## src/rtl/rmc_pkg.sv

```systemverilog
// -----------------------------------------------------------------------------
// rmc_pkg
// Shared types and defaults for the RMC enable front-end.
//
// Contents:
//   rmc_state_e        - debounce FSM state encoding (all four codes are used)
//   RMC_RISE_TICKS_DEF - default number of ticks to qualify a 0->1 change
//   RMC_FALL_TICKS_DEF - default number of ticks to qualify a 1->0 change
//   RMC_GLITCH_MAX     - saturation value of the glitch counter
//   rmcStableState()   - maps a settled level onto its stable FSM state
// -----------------------------------------------------------------------------
package rmc_pkg;

   typedef enum logic [1:0] {
      ST_HI  = 2'b00,   // settled high
      ST_QLO = 2'b01,   // high, qualifying a drop
      ST_LO  = 2'b10,   // settled low
      ST_QHI = 2'b11    // low, qualifying a rise
   } rmc_state_e;

   localparam int          RMC_RISE_TICKS_DEF = 20;
   localparam int          RMC_FALL_TICKS_DEF = 5;
   localparam logic [7:0]  RMC_GLITCH_MAX     = 8'hFF;

   function automatic rmc_state_e rmcStableState(input logic level);
      return level ? ST_HI : ST_LO;
   endfunction

endpackage

```

## src/rtl/rmc_sync_ff.sv

```systemverilog
// -----------------------------------------------------------------------------
// rmc_sync_ff
// Generic N-stage flop synchroniser for asynchronous board inputs.
//
// Parameters:
//   STAGES  - number of flops in the chain (2 or more)
//   WIDTH   - number of independent single-bit inputs
//   RST_VAL - level every flop takes on reset
//
// Ports:
//   clk_in  - destination clock
//   iRst_n  - asynchronous, active-low reset
//   iAsync  - raw asynchronous input(s)
//   oSync   - last stage of the chain, safe to use in clk_in logic
// -----------------------------------------------------------------------------
module rmc_sync_ff #(
   parameter int   STAGES  = 2,
   parameter int   WIDTH   = 1,
   parameter logic RST_VAL = 1'b1
) (
   input  logic             clk_in,
   input  logic             iRst_n,
   input  logic [WIDTH-1:0] iAsync,
   output logic [WIDTH-1:0] oSync
);

   logic [STAGES-1:0][WIDTH-1:0] syncChain;

   always_ff @(posedge clk_in or negedge iRst_n) begin
      if (!iRst_n) begin
         syncChain <= {STAGES{{WIDTH{RST_VAL}}}};
      end else begin
         // Element 0 is the metastability-catching flop; the top element is
         // the only one other logic may look at.
         syncChain <= {syncChain[STAGES-2:0], iAsync};
      end
   end

   assign oSync = syncChain[STAGES-1];

endmodule

```

## src/rtl/rmc_enable_debounce.sv

```systemverilog
// -----------------------------------------------------------------------------
// rmc_enable_debounce
// Qualifies the raw RMC enable pin: synchronises it into clk_in, then requires
// the new level to persist for a number of iTick strobes (separately for the
// rising and falling direction) before the debounced output follows.
//
// Optional build macro: RMC_ENABLE_GLITCH_CNT_EN
//   defined   - oGlitch_cnt counts aborted qualifications, saturating at 8'hFF
//   undefined - oGlitch_cnt is tied to 8'h00 (FSM behaviour is identical)
//
// Ports:
//   clk_in               - system clock
//   iRst_n               - asynchronous, active-low reset
//   iTick                - one-cycle timebase strobe, synchronous to clk_in
//   iClear               - synchronous clear; snaps state/output to wSync
//   iRMC_enable_raw      - asynchronous raw enable pin
//   oRMC_enable_debounce - qualified enable level (registered)
//   oRise_pulse          - one-cycle pulse on an output 0->1 transition
//   oFall_pulse          - one-cycle pulse on an output 1->0 transition
//   oGlitch_cnt          - saturating count of aborted qualifications
//   oState_dbg           - current FSM state (rmc_state_e encoding)
// -----------------------------------------------------------------------------
module rmc_enable_debounce
   import rmc_pkg::*;
#(
   parameter int               SYNC_STAGES = 2,     // legal 2..4
   parameter int               CNT_W       = 16,
   parameter logic [CNT_W-1:0] RISE_TICKS  = CNT_W'(RMC_RISE_TICKS_DEF),
   parameter logic [CNT_W-1:0] FALL_TICKS  = CNT_W'(RMC_FALL_TICKS_DEF),
   parameter logic             RST_VAL     = 1'b1
) (
   input  logic       clk_in,
   input  logic       iRst_n,
   input  logic       iTick,
   input  logic       iClear,
   input  logic       iRMC_enable_raw,
   output logic       oRMC_enable_debounce,
   output logic       oRise_pulse,
   output logic       oFall_pulse,
   output logic [7:0] oGlitch_cnt,
   output logic [1:0] oState_dbg
);

   localparam rmc_state_e RST_STATE = RST_VAL ? ST_HI : ST_LO;

   // Counter value at which the final qualifying tick completes a transition.
   // Only consulted when the matching *_TICKS parameter is non-zero.
   localparam logic [CNT_W-1:0] RISE_LAST = RISE_TICKS - CNT_W'(1);
   localparam logic [CNT_W-1:0] FALL_LAST = FALL_TICKS - CNT_W'(1);

   logic             wSync;
   rmc_state_e       state;
   rmc_state_e       stateNext;
   logic [CNT_W-1:0] cnt;
   logic [CNT_W-1:0] cntNext;
   logic             outNext;
   logic             riseNext;
   logic             fallNext;

   // --------------------------------------------------------------------------
   // Pin synchroniser
   // --------------------------------------------------------------------------
   rmc_sync_ff #(
      .STAGES  (SYNC_STAGES),
      .WIDTH   (1),
      .RST_VAL (RST_VAL)
   ) uSync (
      .clk_in (clk_in),
      .iRst_n (iRst_n),
      .iAsync (iRMC_enable_raw),
      .oSync  (wSync)
   );

   // --------------------------------------------------------------------------
   // Debounce FSM next-state logic
   // In a qualifying state, a return of wSync to the settled level is checked
   // before the tick, so an abort coinciding with the final tick wins.
   // --------------------------------------------------------------------------
   always_comb begin
      stateNext = state;
      cntNext   = cnt;
      outNext   = oRMC_enable_debounce;
      riseNext  = 1'b0;
      fallNext  = 1'b0;

      if (iClear) begin
         stateNext = rmcStableState(wSync);
         cntNext   = '0;
         outNext   = wSync;
      end else begin
         case (state)
            ST_HI: begin
               if (!wSync) begin
                  if (FALL_TICKS == '0) begin
                     stateNext = ST_LO;
                     outNext   = 1'b0;
                     fallNext  = 1'b1;
                  end else begin
                     stateNext = ST_QLO;
                     cntNext   = '0;
                  end
               end
            end

            ST_QLO: begin
               if (wSync) begin
                  stateNext = ST_HI;
                  cntNext   = '0;
               end else if (iTick) begin
                  if (cnt == FALL_LAST) begin
                     stateNext = ST_LO;
                     cntNext   = '0;
                     outNext   = 1'b0;
                     fallNext  = 1'b1;
                  end else begin
                     cntNext = cnt + CNT_W'(1);
                  end
               end
            end

            ST_LO: begin
               if (wSync) begin
                  if (RISE_TICKS == '0) begin
                     stateNext = ST_HI;
                     outNext   = 1'b1;
                     riseNext  = 1'b1;
                  end else begin
                     stateNext = ST_QHI;
                     cntNext   = '0;
                  end
               end
            end

            ST_QHI: begin
               if (!wSync) begin
                  stateNext = ST_LO;
                  cntNext   = '0;
               end else if (iTick) begin
                  if (cnt == RISE_LAST) begin
                     stateNext = ST_HI;
                     cntNext   = '0;
                     outNext   = 1'b1;
                     riseNext  = 1'b1;
                  end else begin
                     cntNext = cnt + CNT_W'(1);
                  end
               end
            end

            default: begin
               // Unreachable with a 2-bit encoding, kept so a corrupted state
               // register lands somewhere well defined.
               stateNext = RST_STATE;
               cntNext   = '0;
               outNext   = RST_VAL;
            end
         endcase
      end
   end

   // --------------------------------------------------------------------------
   // State, counter and registered outputs
   // --------------------------------------------------------------------------
   always_ff @(posedge clk_in or negedge iRst_n) begin
      if (!iRst_n) begin
         state                <= RST_STATE;
         cnt                  <= '0;
         oRMC_enable_debounce <= RST_VAL;
         oRise_pulse          <= 1'b0;
         oFall_pulse          <= 1'b0;
      end else begin
         state                <= stateNext;
         cnt                  <= cntNext;
         oRMC_enable_debounce <= outNext;
         oRise_pulse          <= riseNext;
         oFall_pulse          <= fallNext;
      end
   end

   assign oState_dbg = state;

   // --------------------------------------------------------------------------
   // Glitch counter
   // --------------------------------------------------------------------------
`ifdef RMC_ENABLE_GLITCH_CNT_EN
   logic       abortEvt;
   logic [7:0] glitchCnt;

   // A qualification is aborted when wSync goes back to the settled level
   // while a qualifying state is active; iClear overrides the abort.
   assign abortEvt = !iClear &&
                     (((state == ST_QLO) &&  wSync) ||
                      ((state == ST_QHI) && !wSync));

   always_ff @(posedge clk_in or negedge iRst_n) begin
      if (!iRst_n) begin
         glitchCnt <= 8'h00;
      end else if (iClear) begin
         glitchCnt <= 8'h00;
      end else if (abortEvt && (glitchCnt != RMC_GLITCH_MAX)) begin
         glitchCnt <= glitchCnt + 8'd1;
      end
   end

   assign oGlitch_cnt = glitchCnt;
`else
   assign oGlitch_cnt = 8'h00;
`endif

endmodule

```

## config.mk

```make
export PLATFORM = asap7
export DESIGN_NAME = rmc_enable_debounce
export DESIGN_NICKNAME = d
export VERILOG_FILES = /design/src/rtl/rmc_pkg.sv /design/src/rtl/rmc_sync_ff.sv /design/src/rtl/rmc_enable_debounce.sv
export SDC_FILE = /design/constraint.sdc
export NUM_CORES = 1
export LEC_CHECK = 0
export BUFFER_PORTS_ARGS = -buffer_cell BUFx4_ASAP7_75t_R
export CAP_MARGIN = 20
export CORE_ASPECT_RATIO = 0.9
export CORE_MARGIN = 0.5
export CORE_UTILIZATION = 30
export CORNER = WC
export CTS_BUF_LIST = BUFx4_ASAP7_75t_R BUFx8_ASAP7_75t_R
export DETAILED_ROUTE_END_ITERATION = 8
export GPL_TIMING_DRIVEN = 0
export PLACE_DENSITY = 0.58
export SYNTH_ARGS = -nofsm -noshare
export SYNTH_HDL_FRONTEND = slang
export SYNTH_SLANG_ARGS = --single-unit
```

## constraint.sdc

```tcl
# times in ps, capacitances in fF
create_clock -name clk_in -period 490 [get_ports clk_in]
set_input_delay 98 -clock clk_in [delete_from_list [all_inputs] [get_ports clk_in]]
set_output_delay 98 -clock clk_in [all_outputs]
set_load 1 [all_outputs]
```

## asap7_excerpts/config.mk

```make
# From asap7/config.mk (excerpt)
# A value set with ?= is a default, which the design's own settings replace.
export DONT_USE_CELLS          = *x1p*_ASAP7* *xp*_ASAP7*
export DONT_USE_CELLS          += SDF* ICG*
export IO_PLACER_H             ?= M4
export IO_PLACER_V             ?= M5
export MIN_ROUTING_LAYER       ?= M2
export MIN_CLK_ROUTING_LAYER   ?= M4
export MAX_ROUTING_LAYER       ?= M7
```

## asap7_excerpts/tech.lef

```lef
# From asap7/lef/asap7_tech_1x_201209.lef (excerpt)
LAYER M1
  TYPE ROUTING ;
  DIRECTION VERTICAL ;
  PITCH 0.036 ;
  WIDTH 0.018 ;
END M1
LAYER M2
  TYPE ROUTING ;
  DIRECTION HORIZONTAL ;
  WIDTH 0.018 ;
  PITCH 0.045 0.036 ;
END M2
LAYER M3
  TYPE ROUTING ;
  DIRECTION VERTICAL ;
  PITCH 0.036 ;
  WIDTH 0.018 ;
END M3
LAYER M4
  TYPE ROUTING ;
  DIRECTION HORIZONTAL ;
  PITCH 0.048 ;
  WIDTH 0.024 ;
END M4
LAYER M5
  TYPE ROUTING ;
  DIRECTION VERTICAL ;
  PITCH 0.048 ;
  WIDTH 0.024 ;
END M5
LAYER M6
  TYPE ROUTING ;
  DIRECTION HORIZONTAL ;
  PITCH 0.064 ;
  WIDTH 0.032 ;
END M6
LAYER M7
  TYPE ROUTING ;
  DIRECTION VERTICAL ;
  PITCH 0.064 ;
  WIDTH 0.032 ;
  TYPE ROUTING ;
  DIRECTION VERTICAL ;
END M7
# From asap7/lef/asap7sc7p5t_28_R_1x_220121a.lef (excerpt)
SITE asap7sc7p5t
  CLASS CORE ;
  SIZE 0.054 BY 0.270 ;
END asap7sc7p5t
```

## asap7_excerpts/setRC.tcl

```tcl
# From asap7/setRC.tcl (excerpt)
# kohm/um and fF/um, for estimates until the routed wires are extracted.
set_layer_rc -layer M2 -resistance 4.62311E-02 -capacitance 1.84542E-01
set_layer_rc -layer M3 -resistance 3.63251E-02 -capacitance 1.53955E-01
set_layer_rc -layer M4 -resistance 2.03083E-02 -capacitance 1.89434E-01
set_layer_rc -layer M5 -resistance 1.93005E-02 -capacitance 1.71593E-01
set_layer_rc -layer M6 -resistance 1.18619E-02 -capacitance 1.76146E-01
set_layer_rc -layer M7 -resistance 1.25311E-02 -capacitance 1.47030E-01
set_wire_rc -signal -resistance 3.23151E-02 -capacitance 1.73323E-01
set_wire_rc -clock -resistance 5.13971E-02 -capacitance 1.44549E-01
```

## asap7_excerpts/cells.lib

```liberty
/* Parts of the Liberty data used for synthesis and timing (excerpt, values as in the source).
   Cells: for some kinds of gate, the type with the most instances after synthesis (run 1). Some
   cells of the worst setup path after layout (run 1) are included. Delay tables are given for some
   arcs of that path. All files have the units and conditions of the first. Other cells, attributes
   and tables are omitted. */
/* asap7/lib/NLDM/asap7sc7p5t_INVBUF_RVT_SS_nldm_220122.lib.gz */
library (asap7sc7p5t_INVBUF_RVT_SS_nldm_211120) {
  delay_model : table_lookup;
  capacitive_load_unit (1,ff);
  leakage_power_unit : "1pW";
  time_unit : "1ps";
  voltage_unit : "1V";
  nom_temperature : 100;
  nom_voltage : 0.63;
  operating_conditions (PVT_0P63V_100C) {
    process : 1;
    temperature : 100;
    voltage : 0.63;
  }
  cell (BUFx2_ASAP7_75t_R) {
    area : 0.0729;
    leakage_power () {
      value : 1885.9;
    }
    pin (Y) {
      direction : output;
      function : "A";
    }
    pin (A) {
      direction : input;
      capacitance : 0.5065;
      rise_capacitance : 0.5065;
      fall_capacitance : 0.506375;
    }
  }
}
/* asap7/lib/NLDM/asap7sc7p5t_OA_RVT_SS_nldm_211120.lib.gz */
library (asap7sc7p5t_OA_RVT_SS_nldm_211120) {
  cell (OAI21x1_ASAP7_75t_R) {
    area : 0.11664;
    leakage_power () {
      value : 1909.21;
    }
    pin (Y) {
      direction : output;
      function : "(!A1 * !A2) + (!B)";
    }
    pin (A1) {
      direction : input;
      capacitance : 1.02824;
      rise_capacitance : 1.02824;
      fall_capacitance : 1.01848;
    }
    pin (A2) {
      direction : input;
      capacitance : 0.874367;
      rise_capacitance : 0.874367;
      fall_capacitance : 0.872499;
    }
    pin (B) {
      direction : input;
      capacitance : 1.16756;
      rise_capacitance : 1.16664;
      fall_capacitance : 1.16756;
    }
  }
}
/* asap7/lib/NLDM/asap7sc7p5t_SEQ_RVT_SS_nldm_220123.lib */
library (asap7sc7p5t_SEQ_RVT_SS_nldm_220123) {
  cell (DFFASRHQNx1_ASAP7_75t_R) {
    area : 0.37908;
    leakage_power () {
      value : 4004.39;
    }
    pin (QN) {
      direction : output;
      function : "IQN";
    }
    pin (CLK) {
      direction : input;
      capacitance : 0.433982;
      rise_capacitance : 0.433982;
      fall_capacitance : 0.433396;
    }
    pin (D) {
      direction : input;
      capacitance : 0.527811;
      rise_capacitance : 0.527811;
      fall_capacitance : 0.521693;
    }
    pin (RESETN) {
      direction : input;
      capacitance : 0.704025;
      rise_capacitance : 0.704025;
      fall_capacitance : 0.701066;
    }
    pin (SETN) {
      direction : input;
      capacitance : 1.02641;
      rise_capacitance : 1.02641;
      fall_capacitance : 1.0259;
    }
    ff (IQN,IQNN) {
      clear : "!SETN";
      clocked_on : "CLK";
      next_state : "!D";
      preset : "!RESETN";
    }
  }
}
/* asap7/lib/NLDM/asap7sc7p5t_SIMPLE_RVT_SS_nldm_211120.lib.gz */
library (asap7sc7p5t_SIMPLE_RVT_SS_nldm_211120) {
  lu_table_template (delay_template_7x7_x1) {
    variable_1 : input_net_transition;
    variable_2 : total_output_net_capacitance;
  }
  cell (AND3x1_ASAP7_75t_R) {
    area : 0.08748;
    leakage_power () {
      value : 1507.8;
    }
    pin (Y) {
      direction : output;
      function : "(A * B * C)";
      timing () {
        related_pin : "A";
        timing_sense : positive_unate;
        timing_type : combinational;
        cell_rise (delay_template_7x7_x1) {
          index_1 ("5, 10, 20, 40, 80, 160, 320");
          index_2 ("0.72, 1.44, 2.88, 5.76, 11.52, 23.04, 46.08");
          values ( \
            "32.363, 38.2503, 48.4639, 67.4339, 104.471, 178.087, 325.214", \
            "33.5846, 39.4372, 49.68, 68.6199, 105.639, 179.299, 326.463", \
            "36.3848, 42.2546, 52.4902, 71.4648, 108.483, 182.143, 329.266", \
            "42.2451, 48.0964, 58.3239, 77.2968, 114.34, 188.013, 335.146", \
            "51.2541, 57.2655, 67.7861, 86.8712, 123.962, 197.656, 344.785", \
            "64.2065, 70.3738, 81.1003, 100.238, 137.65, 211.459, 358.514", \
            "83.2078, 89.9313, 100.73, 120.083, 157.588, 231.931, 379.383" \
          );
        }
      }
    }
    pin (A) {
      direction : input;
      capacitance : 0.548668;
      rise_capacitance : 0.547046;
      fall_capacitance : 0.548668;
    }
    pin (B) {
      direction : input;
      capacitance : 0.511133;
      rise_capacitance : 0.511133;
      fall_capacitance : 0.501984;
    }
    pin (C) {
      direction : input;
      capacitance : 0.510343;
      rise_capacitance : 0.510343;
      fall_capacitance : 0.499426;
    }
  }
  cell (NOR2x1_ASAP7_75t_R) {
    area : 0.08748;
    pin (Y) {
      direction : output;
      function : "(!A * !B)";
      timing () {
        related_pin : "B";
        timing_sense : negative_unate;
        timing_type : combinational;
        cell_rise (delay_template_7x7_x1) {
          index_1 ("5, 10, 20, 40, 80, 160, 320");
          index_2 ("0.72, 1.44, 2.88, 5.76, 11.52, 23.04, 46.08");
          values ( \
            "12.1889, 16.9342, 26.1668, 44.5129, 81.1016, 154.208, 300.317", \
            "13.4956, 18.2622, 27.5688, 45.9378, 82.7083, 155.675, 301.895", \
            "16.5138, 21.2471, 30.6211, 48.9933, 85.4895, 158.619, 304.702", \
            "20.4932, 26.8619, 36.9603, 55.316, 91.9271, 164.929, 310.919", \
            "25.4163, 33.7926, 47.462, 68.3238, 104.858, 177.894, 323.032", \
            "30.898, 42.3245, 60.5409, 88.2329, 130.883, 203.894, 349.498", \
            "36.5327, 51.5052, 75.9461, 112.316, 169.817, 256.109, 400.973" \
          );
        }
      }
    }
    pin (A) {
      direction : input;
      capacitance : 0.940205;
      rise_capacitance : 0.913092;
      fall_capacitance : 0.940205;
    }
    pin (B) {
      direction : input;
      capacitance : 0.955654;
      rise_capacitance : 0.955654;
      fall_capacitance : 0.953931;
    }
  }
  cell (OR3x1_ASAP7_75t_R) {
    area : 0.08748;
    leakage_power () {
      value : 1201.74;
    }
    pin (Y) {
      direction : output;
      function : "(A) + (B) + (C)";
      timing () {
        related_pin : "C";
        timing_sense : positive_unate;
        timing_type : combinational;
        cell_rise (delay_template_7x7_x1) {
          index_1 ("5, 10, 20, 40, 80, 160, 320");
          index_2 ("0.72, 1.44, 2.88, 5.76, 11.52, 23.04, 46.08");
          values ( \
            "20.3787, 25.3569, 34.8384, 53.416, 90.3071, 163.919, 311.033", \
            "22.3247, 27.2784, 36.7692, 55.3506, 92.2447, 165.881, 312.98", \
            "25.8415, 30.7887, 40.28, 58.8839, 95.7981, 169.427, 316.541", \
            "31.9927, 36.9696, 46.4907, 65.1122, 102.049, 175.694, 322.813", \
            "40.4234, 45.4454, 54.9813, 73.7287, 110.695, 184.344, 331.441", \
            "51.9937, 57.2355, 66.8138, 85.4627, 122.404, 196.219, 343.371", \
            "67.084, 72.8118, 82.5984, 101.134, 138.098, 211.882, 359.214" \
          );
        }
      }
    }
    pin (A) {
      direction : input;
      capacitance : 0.549179;
      rise_capacitance : 0.549179;
      fall_capacitance : 0.548439;
    }
    pin (B) {
      direction : input;
      capacitance : 0.510903;
      rise_capacitance : 0.504309;
      fall_capacitance : 0.510903;
    }
    pin (C) {
      direction : input;
      capacitance : 0.511424;
      rise_capacitance : 0.50249;
      fall_capacitance : 0.511424;
    }
  }
}
```

# [Cells and area after synthesis (run 1), for the excerpt's cell types]
[synth_cells_by_type] lib_cell="DFFASRHQNx1" n=23 area_um2=8.719
[synth_cells_by_type] lib_cell="AND3x1" n=12 area_um2=1.050
[synth_cells_by_type] lib_cell="OR3x1" n=11 area_um2=0.962
[synth_cells_by_type] lib_cell="OAI21x1" n=9 area_um2=1.050
[synth_cells_by_type] lib_cell="BUFx2" n=9 area_um2=0.656
[synth_cells_by_type] lib_cell="NOR2x1" n=5 area_um2=0.437
[synth_cells_by_type] lib_cell="other types (22)" n=73 area_um2=7.669
[synth_cells_by_type] lib_cell="all cells" n=142 area_um2=20.543

# [Slew, load and delay along the final worst setup path (run 1)]
# Extracted parasitics: loads include the wires, and delays are computed at the effective capacitance, not at the whole load.
[layout_path_start] path_kind="flip-flop to flip-flop" launch_clock_arrival_ps=76.7
[layout_path_arcs] lib_cell="DFFASRHQNx1" arc="CLK -> QN" edge_in_out="rise -> fall" input_wire_delay_ps=0.0 in_slew_ps=40.0 fanout=6 output_load_fF=4.45 cell_delay_ps=127.3 out_arrival_ps=204.0
[layout_path_arcs] lib_cell="OR3x1" arc="A -> Y" edge_in_out="fall -> fall" input_wire_delay_ps=0.5 in_slew_ps=78.2 fanout=1 output_load_fF=1.04 cell_delay_ps=60.4 out_arrival_ps=264.8
[layout_path_arcs] lib_cell="NOR2x1" arc="B -> Y" edge_in_out="fall -> rise" input_wire_delay_ps=0.1 in_slew_ps=23.6 fanout=9 output_load_fF=6.77 cell_delay_ps=55.7 out_arrival_ps=320.7
[layout_path_arcs] lib_cell="OR2x2" arc="B -> Y" edge_in_out="rise -> rise" input_wire_delay_ps=2.0 in_slew_ps=106.2 fanout=3 output_load_fF=2.85 cell_delay_ps=58.6 out_arrival_ps=381.2
[layout_path_arcs] lib_cell="OR3x1" arc="C -> Y" edge_in_out="rise -> rise" input_wire_delay_ps=0.2 in_slew_ps=29.5 fanout=5 output_load_fF=3.26 cell_delay_ps=45.4 out_arrival_ps=426.8
[layout_path_arcs] lib_cell="BUFx3" arc="A -> Y" edge_in_out="rise -> rise" input_wire_delay_ps=0.4 in_slew_ps=53.1 fanout=10 output_load_fF=6.96 cell_delay_ps=49.9 out_arrival_ps=477.1
[layout_path_arcs] lib_cell="AND3x1" arc="A -> Y" edge_in_out="rise -> rise" input_wire_delay_ps=0.8 in_slew_ps=40.7 fanout=1 output_load_fF=0.67 cell_delay_ps=42.0 out_arrival_ps=519.9
[layout_path_end] arrival_time_ps=519.9 required_time_ps=541.0 path_slack_ps=21.0

==> run metrics, run 1 <==
status finished clean; Arrival @ worst endpoint 520 ps; Rows 28; minimum clock period 469.0 ps; Syn Inst Count 142; register area share after synthesis 42.44%; Net Switching 39.19 uW; simple-gate share of the synthesized area 28.39%; first-pass GRT wire length 572 um; fin nets 191; CP max stage delay 127 ps; Hold Slack 27.03 ps; Worst Skew 5.080 ps; adder-cell share of the synthesized area 0%; GRT Residual Overflow 0; port bufs 9; TritonCTS clock tree built; Starting Density 31.45%; clock sink total 23; Netlist cell types 28; Critical Path Most Common Cell OR3x1; Clock Path Buffers 2; Int Pwr 58.76 uW; # setup viols final 0; root buffer cell BUFx4; number of DRC markers in iteration 0 19; Worst-Margin Slew 106.2 ps; Final ANT Viol Nets 0; Rel. slew slack 66.80%; H-tree Lvls 1; crit path max fanout 10; core area 65.32 sq um; WL per Instance 1.436 um; Leak 0.2788 uW; n_diodes 0; CP Buf/Inv Count 1; Synth Flop Type DFFASRHQNx1; total power 98.23 uW; Final Hold Viols 0; top-count cell post-synth DFFASRHQNx1; Comb pwr share 38.3%; drt drc 0; vias per cell 5.817; PD cells 3956 nW/um^2; CTS clock-pin slew for the worst setup and hold paths 40 ps; die height 8.850 um; Post-Syn Area per Cell 0.1447 sq um; ys async rst share 100.0%; Flop pwr share 37.7%; WL final 346 um; Worst Setup Path Type reg2reg; number of max-cap violations 0; crit path cell chain OR3x1, NOR2x1, OR2x2, OR3x1, BUFx3, AND3x1; Clk pwr share 24.0%; Die Wd 9.722 um; vias in the first global route 1223; pin count of the biggest net entering global routing 24; iteration count of the initial detailed-routing pass 2; HP Class in2reg; num ports 18; Yosys top cell area share 42.44%; Worst setup SP type flop; Vias 1402; yosys warns 1; fmax 2132 MHz; final worst path period share 95.71%; area leader, netlist DFFASRHQNx1; main combinational cell family by area after synthesis simple AND/OR/NAND/NOR gates; RePlAce Congestion 0.5546; Worst Setup End Kind flop; critical path's top delay family simple AND/OR/NAND/NOR gates; post-synthesis register bit count 23; top cells by area, synth DFFASRHQNx1 42%, AND3x1 5.1%, OAI21x1 5.1%, OR3x1 4.7%, OR4x1 4.0%; final design utilization 38.01%; DPL Wire Length 256.2 um; layout filler cell count 354; cts bufs inserted 3; Worst-Skew Late Latency 78 ps; gr usage total 5.177%; CP max stage cell DFFASRHQNx1; die area 86.04 sq um; Req. time, crit path 541 ps; Synth top cells by count 23 x DFFASRHQNx1, 12 x AND3x1, 11 x OR3x1; post-synthesis xor/xnor area fraction 5.536%; RSZ-0062 raised after global routing no; Peak supply drop 1271 uV; Syn-to-layout area delta 20.87%; switch share 39.89%; share of cells above drive strength 1 30.81%; mapped cell area 20.54 sq um; setup TNS 0 ps; Compound-Gate Fraction of Synth Area 14.76%; Pins Over Slew Limit 0; CTS Hold Buffers Added 0
## routing by layer
layer	global-route usage [%]	up-vias	routed length, um
M3	9.834	63	163
M2	12.41	776	151
M4	1.816	13	24
M1	-	550	-
M5	1.105	0	7
M7	0	-	0
M6	0	0	0
## what timing repair did
item,4_1_cts,5_1_grt
setup buffers,0,1
setup endpoints to repair,0,9
resized for setup,0,0
## area by class of cell
cell class | count | area [sq um] | area share, %
buffer | 14 | 1.327 | 5.344
clock buffer | 3 | 0.3062 | 1.233
clock inverter | 1 | 0.08748 | 0.3523
inverter | 9 | 0.4082 | 1.644
multi-input combinational | 94 | 10.00 | 40.28
sequential | 23 | 8.719 | 35.11
tap | 56 | 1.633 | 6.577
tie | 31 | 1.356 | 5.461
timing repair buffer | 10 | 0.9914 | 3.993
## path summary, 6_finish.rpt
check / startpoint / endpoint / slack [ps] / depth (start not counted)
hold reg to reg: uSync.syncChain[0] / uSync.oSync / 67 / 1
hold / removal: iRMC_enable_raw / uSync.syncChain[0] / 27 / 1
max in group asynchronous: iRst_n / uSync.syncChain[0] / 406 / 1
min in group asynchronous: iRst_n / cnt[9] / 28 / 1
setup / recovery: oState_dbg[0] / cnt[13] / 21 / 6
setup reg to reg: oState_dbg[0] / cnt[13] / 21 / 6
## per-stage QoR
| step | worst slack (ps) | cell area (sq um) | std cells |
|---|---|---|---|
| 6_report | 21.03 | 24.83 | 241 |
| 5_1_grt | 2.895 | 24.83 | 241 |
| 4_1_cts | 7.615 | 24.76 | 240 |
| 3_5_place_dp | 8.860 | 24.36 | 236 |
| 3_3_place_gp | 10.62 | 24.36 | 236 |
| 2_1_floorplan | 40.72 | 21.81 | 171 |
## flip-flops by register name, summed over array words and instances, names as in the netlist
signal and cells:
oRMC_enable_debounce 1, cnt 16, uSync.oSync 1, oRise_pulse 1, oFall_pulse 1, uSync.syncChain 1
oState_dbg 2
## logic make-up (layout without fill, tap and decap cells)
kind of cell / count (synthesis) / count (layout)
AOI/OAI and AO/OA: 25 / 25
xor gates and xnor gates: 7 / 7
buffers and inverters: 23 / 37
DFF: 23 / 23
other: 2 / 31
and+or+nand+nor: 62 / 62
## cell usage in the layout, fill, tap and decap left out
| master | netlist | routed |
|---|---|---|
| OR3x1 | 11 | 11 |
| TIEHIx1 | 1 | 23 |
| NOR2x1 | 5 | 5 |
| INVx4 | 0 | 1 |
| AND2x2 | 7 | 7 |
| AND4x1 | 5 | 5 |
| XNOR2x2 | 2 | 2 |
| NOR3x1 | 1 | 1 |
| AND3x1 | 12 | 12 |
| AOI21x1 | 4 | 4 |
| OR5x1 | 3 | 3 |
| BUFx2 | 9 | 10 |
| OA21x2 | 2 | 2 |
| AND5x1 | 2 | 2 |
| XOR2x2 | 4 | 4 |
| NAND2x1 | 2 | 2 |
| INVx1 | 8 | 8 |
| AO31x2 | 2 | 2 |
| OAI21x1 | 9 | 9 |
| BUFx3 | 1 | 1 |
| XOR2x1 | 1 | 1 |
| TIELOx1 | 1 | 8 |
| OR4x1 | 8 | 8 |
| OR2x2 | 6 | 6 |
| BUFx4 | 0 | 12 |
| INVx2 | 1 | 1 |
| BUFx6f | 4 | 4 |
| OA211x2 | 5 | 5 |
| DFFASRHQNx1 | 23 | 23 |
| AO21x1 | 3 | 3 |
## power by group through the flow
stage	clock (uW)	combinational, uW	sequential [uW]
final	23.6	37.6	37.0
after global placement	0	37.3	37.9
after CTS	24.5	37.8	37.0
after floorplan	0	28.3	37.3
after global routing	25.8	39.8	37.2
after detailed placement	0	37.6	37.9
Power figures use the tool's default switching activity.
==> inputs of run 2 (changes only) <==
--- a/config.mk
+++ b/config.mk
@@ -8,7 +8,6 @@
 export BUFFER_PORTS_ARGS = -buffer_cell BUFx4_ASAP7_75t_R
 export CAP_MARGIN = 20
 export CORE_ASPECT_RATIO = 0.9
-export CORE_MARGIN = 0.5
 export CORE_UTILIZATION = 30
 export CORNER = WC
 export CTS_BUF_LIST = BUFx4_ASAP7_75t_R BUFx8_ASAP7_75t_R
==> constraint.sdc (replaced) <==
# times in ps, capacitances in fF
create_clock -name clk_in -period 490 [get_ports clk_in]
set_input_delay 49 -clock clk_in [delete_from_list [all_inputs] [get_ports clk_in]]
set_output_delay 49 -clock clk_in [all_outputs]
set_load 1 [all_outputs]
==> run 2 against run 1 <==
Against the previous run: utilization decreased by 0.059 points; highest routed layer unchanged; largest power group unchanged; clock power down 3%; worst setup slack worse by 8.5 ps; critical path type unchanged; total power fell by 0.70%; combinational power is essentially flat; final cell count rose by 0.83%; sequential share of layout area shrank 0.16 points.
==> run metrics, run 2 (synthesis results as in run 1) <==
DPL Wire Length 263.8 um (was 256.2 um); Worst-Skew Late Latency 77 ps (was 78 ps); final worst path period share 97.44% (was 95.71%); Largest register FFs 16 (unchanged); root buffer cell BUFx4 (unchanged); GRT Residual Overflow 0 (unchanged); Setup crit end cnt[6] (was cnt[13]); crit path max fanout 10 (unchanged); CTS clock-pin slew for the worst setup and hold paths 39 ps (was 40 ps); Rows 28 (unchanged); Vias 1427 (was 1402); Critical Path Most Common Cell BUFx6f (was OR3x1); Post-CTS Setup Bufs 0 (unchanged); FF-to-FF path depth 8 (was 6); minimum clock period 477.4 ps (was 469.0 ps); pin count of the biggest net entering global routing 24 (unchanged); Worst Setup Path Type reg2reg (unchanged); commonest non-fill, non-tap cells in the layout 23 x DFFASRHQNx1, 23 x TIEHIx1, 12 x AND3x1, 12 x BUFx2, 12 x BUFx4 (was 23 x DFFASRHQNx1, 23 x TIEHIx1, 12 x AND3x1, 12 x BUFx4, 11 x OR3x1); gr usage total 4.321% (was 5.177%); r2r endpoint cnt[6] (was cnt[13]); Clock Path Buffers 2 (unchanged); iteration count of the initial detailed-routing pass 2 (unchanged); port bufs 9 (unchanged); cts bufs inserted 3 (unchanged); layout filler cell count 354 (unchanged); Req. time, crit path 545 ps (was 541 ps); fin nets 193 (was 191); Hold Slack 2.012 ps (was 27.03 ps); die height 9.850 um (was 8.850 um); Worst Setup End Kind flop (unchanged); Leak 0.2800 uW (was 0.2788 uW); clock sink total 23 (unchanged); final design utilization 37.95% (was 38.01%); vias per cell 5.872 (was 5.817); # setup viols final 0 (unchanged); WL final 360 um (was 346 um); WL per Instance 1.481 um (was 1.436 um); HP Class in2async (was in2reg); Reg with most FFs cnt (unchanged); PD cells 3910 nW/um^2 (was 3956 nW/um^2); Worst-Margin Slew 104.9 ps (was 106.2 ps); share of cells above drive strength 1 31.55% (was 30.81%); CP max stage delay 133 ps (was 127 ps); die area 105.6 sq um (was 86.04 sq um); core area 65.73 sq um (was 65.32 sq um); cells resized by post-CTS repair 0 (unchanged); status finished clean (unchanged); Final Hold Viols 0 (unchanged); Rel. slew slack 67.21% (was 66.80%); vias in the first global route 1302 (was 1223); TritonCTS clock tree built (unchanged); Arrival @ worst endpoint 533 ps (was 520 ps); crit path from uSync.oSync (was oState_dbg[0]); first-pass GRT wire length 596 um (was 572 um); Starting Density 31.26% (was 31.45%); r2r setup slk 13 ps (was 21 ps); drt drc 0 (unchanged); Pins Over Slew Limit 0 (unchanged); number of DRC markers in iteration 0 25 (was 19); CP max stage cell DFFASRHQNx1 (unchanged); Die Wd 10.72 um (was 9.722 um); number of max-cap violations 0 (unchanged); Syn-to-layout area delta 21.44% (was 20.87%); Worst Skew 4.404 ps (was 5.080 ps); RSZ-0062 raised after global routing no (unchanged); Final ANT Viol Nets 0 (unchanged); worst r2r src uSync.oSync (was oState_dbg[0]); Worst setup SP type flop (unchanged); H-tree Lvls 1 (unchanged); n_diodes 0 (unchanged); total power 97.55 uW (was 98.23 uW); crit path cell chain XOR2x1, AND3x1, BUFx6f, OR3x1, BUFx2, OAI21x1, OA211x2, BUFx6f (was OR3x1, NOR2x1, OR2x2, OR3x1, BUFx3, AND3x1); num ports 18 (unchanged); setup TNS 0 ps (unchanged); fmax 2095 MHz (was 2132 MHz); Peak supply drop 898.7 uV (was 1271 uV); RePlAce Congestion 0.5587 (was 0.5546)
[run 2: through the flow]
step	cell area (sq um)	worst slack, ps	cells
final	24.95	12.56	243
after global routing	24.95	1.983	243
after CTS	24.87	15.50	242
after detailed placement	24.36	19.77	236
after global placement	24.36	18.24	236
after floorplan	21.81	40.72	171
[run 2: worst max-delay path: cells and delay by family (launching register included)]
family | cells | cell delay, ps
compound gates | 2 | 69
simple gates | 2 | 82
flops | 1 | 133
xor+xnor | 1 | 59
buf+inv | 3 | 108
[run 2: timing repair]
item | 4_1_cts | 5_1_grt
endpoints found under the setup margin | 0 | 0
hold buffers | 2 | 1
hold endpoints to repair | 24 | 1
[run 2: area by class of cell]
class,count,area (sq um),share of cell area [%]
tap,56,1.633,6.546
clock inverter,1,0.05832,0.2338
multi-input combinational,94,10.00,40.09
timing repair buffer,12,1.137,4.559
sequential,23,8.719,34.95
clock buffer,3,0.3062,1.227
buffer,14,1.327,5.319
inverter,9,0.4082,1.636
tie,31,1.356,5.435
[run 2: how the worst min path moves through the flow]
stage                           end  slack, ps  depth (start not counted)          startpoint
4_1_cts                     cnt[13]          2                          2              iRst_n
6_report                    cnt[10]          2                          2              iRst_n
3_5_place_dp     uSync.syncChain[0]         68                          1     iRMC_enable_raw
2_1_floorplan  oRMC_enable_debounce          6                          0              iRst_n
5_1_grt                     cnt[13]          2                          2              iRst_n
3_3_place_gp            uSync.oSync         67                          1  uSync.syncChain[0]
[run 2: routing by layer]
layer  track usage, %  routed length, um
M3              7.947                171
M4              1.721                 29
M6                  0                  0
M7                  0                  0
M2              10.39                149
M5              1.154                 11
[run 2: report_power, final]
part	internal (uW)	total, uW	switching (uW)
combinational	17.5	37.6	19.9
sequential	32.0	37.1	5.13
clock	9.12	22.8	13.7
total	58.5	97.5	38.7
==> inputs of run 3 (changes only) <==
--- a/config.mk
+++ b/config.mk
@@ -7,7 +7,7 @@
 export LEC_CHECK = 0
 export BUFFER_PORTS_ARGS = -buffer_cell BUFx4_ASAP7_75t_R
 export CAP_MARGIN = 20
-export CORE_ASPECT_RATIO = 0.9
+export CORE_ASPECT_RATIO = 0.75
 export CORE_UTILIZATION = 30
 export CORNER = WC
 export CTS_BUF_LIST = BUFx4_ASAP7_75t_R BUFx8_ASAP7_75t_R
==> constraint.sdc (replaced) <==
# times in ps, capacitances in fF
create_clock -name clk_in -period 490 [get_ports clk_in]
set_input_delay 49 -clock clk_in [delete_from_list [all_inputs] [get_ports clk_in]]
set_output_delay 49 -clock clk_in [all_outputs]
set_load 10 [all_outputs]
==> run 3 against run 2 <==
Against the previous run: die area is 0.29% higher; combinational power grew 32%; clock skew rose by 1.4 ps; routed wire length up 1.7%; count of clock-buffer cells in the layout unchanged; fmax rose by 2.0%; utilization fell by 0.48 points; highest routed layer unchanged; non-clock buffer count rose by 2; largest power group unchanged; critical path depth fell by 2; first-iteration DRC count increased by 20%; register-to-register slack better by 9 ps; total power is 13% higher.
==> run metrics, run 3 (synthesis results as in run 1) <==
status finished clean (unchanged); final worst path period share 95.54% (was 97.44%); Peak supply drop 1348 uV (was 898.7 uV); fin nets 195 (was 193); root buffer cell BUFx4 (unchanged); pre-CTS setup slack 9.629 ps (was 19.77 ps); Worst-Margin Slew 106.3 ps (was 104.9 ps); vias in the first global route 1267 (was 1302); cells resized by post-CTS repair 0 (unchanged); Pins Over Slew Limit 0 (unchanged); share of cells above drive strength 1 32.28% (was 31.55%); WL per Instance 1.519 um (was 1.481 um); RSZ-0062 raised after global routing no (unchanged); setup TNS 0 ps (unchanged); iteration count of the initial detailed-routing pass 3 (was 2); Leak 0.2826 uW (was 0.2800 uW); clock sink total 23 (unchanged); PD cells 4418 nW/um^2 (was 3910 nW/um^2); CP max stage delay 126 ps (was 133 ps); Hold Slack 3.550 ps (was 2.012 ps); PnR worst setup slack 21.83 ps (was 12.56 ps); WL final 366 um (was 360 um); n_diodes 0 (unchanged); # setup viols final 0 (unchanged); CP max stage cell DFFASRHQNx1 (unchanged); Vias 1431 (was 1427); number of DRC markers in iteration 0 30 (was 25); RePlAce Congestion 0.5649 (was 0.5587); num ports 18 (unchanged); Finished Cell Area 25.00 sq um (was 24.95 sq um); Clock Path Buffers 2 (unchanged); fmax 2136 MHz (was 2095 MHz); cts bufs inserted 3 (unchanged); Placed Instance Area 24.25 sq um (was 24.36 sq um); first-pass GRT wire length 600 um (was 596 um); Syn-to-layout area delta 21.72% (was 21.44%); TritonCTS clock tree built (unchanged); Worst-Skew Late Latency 78 ps (was 77 ps); port bufs 9 (unchanged); gr usage total 4.348% (was 4.321%); Arrival @ worst endpoint 518 ps (was 533 ps); Worst Skew 5.766 ps (was 4.404 ps); Largest register FFs 16 (unchanged); HP Class in2reg (was in2async); Die Wd 11.56 um (was 10.72 um); crit path max fanout 10 (unchanged); Worst setup SP type flop (unchanged); Worst Setup Path Type reg2reg (unchanged); minimum clock period 468.2 ps (was 477.4 ps); Worst Setup End Kind flop (unchanged); H-tree Lvls 1 (unchanged); die height 9.166 um (was 9.850 um); Reg with most FFs cnt (unchanged); crit path cell chain OR3x1, NOR2x1, OR2x2, OR3x1, BUFx3, AND3x1 (was XOR2x1, AND3x1, BUFx6f, OR3x1, BUFx2, OAI21x1, OA211x2, BUFx6f); Critical Path Most Common Cell OR3x1 (was BUFx6f); die area 105.9 sq um (was 105.6 sq um); CTS clock-pin slew for the worst setup and hold paths 41 ps (was 39 ps); DPL Wire Length 273.1 um (was 263.8 um); commonest non-fill, non-tap cells in the layout 23 x DFFASRHQNx1, 23 x TIEHIx1, 14 x BUFx2 (was 23 x DFFASRHQNx1, 23 x TIEHIx1, 12 x AND3x1, 12 x BUFx2, 12 x BUFx4); Final ANT Viol Nets 0 (unchanged); core area 66.72 sq um (was 65.73 sq um); total power 110.5 uW (was 97.55 uW); Rows 26 (was 28); number of max-cap violations 0 (unchanged); GRT Residual Overflow 0 (unchanged); Req. time, crit path 540 ps (was 545 ps); pin count of the biggest net entering global routing 21 (was 24); drt drc 0 (unchanged); layout filler cell count 348 (was 354); Starting Density 30.79% (was 31.26%); Rel. slew slack 66.77% (was 67.21%); vias per cell 5.938 (was 5.872); Final Hold Viols 0 (unchanged)
[run 3: cell types whose count changed in the layout (fill, tap and decap cells not counted)]
cell,previous run,this run
BUFx2,12,14
INVx2,2,1
INVx4,0,1
[run 3: routing by layer]
metal  share of wire, %  wire (um)  up-vias  GRT usage, %
M1                    -          -      558             -
M2                   48        176      802         11.73
M3                   44        162       56         7.353
M4                  5.7         21       15         1.657
M5                  1.6          6        0        0.5841
M6                    0          0        0             0
M7                    0          0        -             0
[run 3: what timing repair did]
item,in CTS,in global routing
setup endpoints to repair,0,10
setup buffers,0,1
hold buffers,4,0
endpoints found under the hold margin,24,0
[run 3: final timing paths]
kind	from	to	slack [ps]	depth (start not counted)
min in group asynchronous	iRst_n	oState_dbg[0]	20	3
setup / recovery	oState_dbg[0]	cnt[14]	22	6
hold / removal	iRMC_enable_raw	uSync.syncChain[0]	4	2
setup reg to reg	oState_dbg[0]	cnt[14]	22	6
max in group asynchronous	iRst_n	cnt[7]	391	4
hold reg to reg	uSync.syncChain[0]	uSync.oSync	67	1
[run 3: cell type report]
cell class	count	area (sq um)	share of cell area [%]
buffer	14	1.327	5.306
clock buffer	3	0.3062	1.224
clock inverter	1	0.08748	0.3499
inverter	9	0.4082	1.633
multi-input combinational	94	10.00	40.00
sequential	23	8.719	34.87
tap	52	1.516	6.064
tie	31	1.356	5.423
timing repair buffer	14	1.283	5.131
[run 3: critical path: cells and delay by family (launching register included)]
| family | cells | cell delay, ps |
|---|---|---|
| flip-flops | 1 | 126 |
| buffers and inverters | 1 | 50 |
| AND/OR/NAND/NOR | 5 | 261 |
[run 3: power by group]
part	total [uW]	switching (uW)	internal, uW	leakage, uW
Clock	23.7	14.1	9.52	0.00636
Combinational	49.7	31.7	17.8	0.231
Sequential	37.1	5.06	31.9	0.0448
Total	110	50.9	59.2	0.283
[run 3: metrics by stage]
stage	instances	utilization, %
final	241	37.48
after global routing	241	37.48
after CTS	240	37.37
after detailed placement	232	36.34
after global placement	232	36.34
after floorplan	171	-
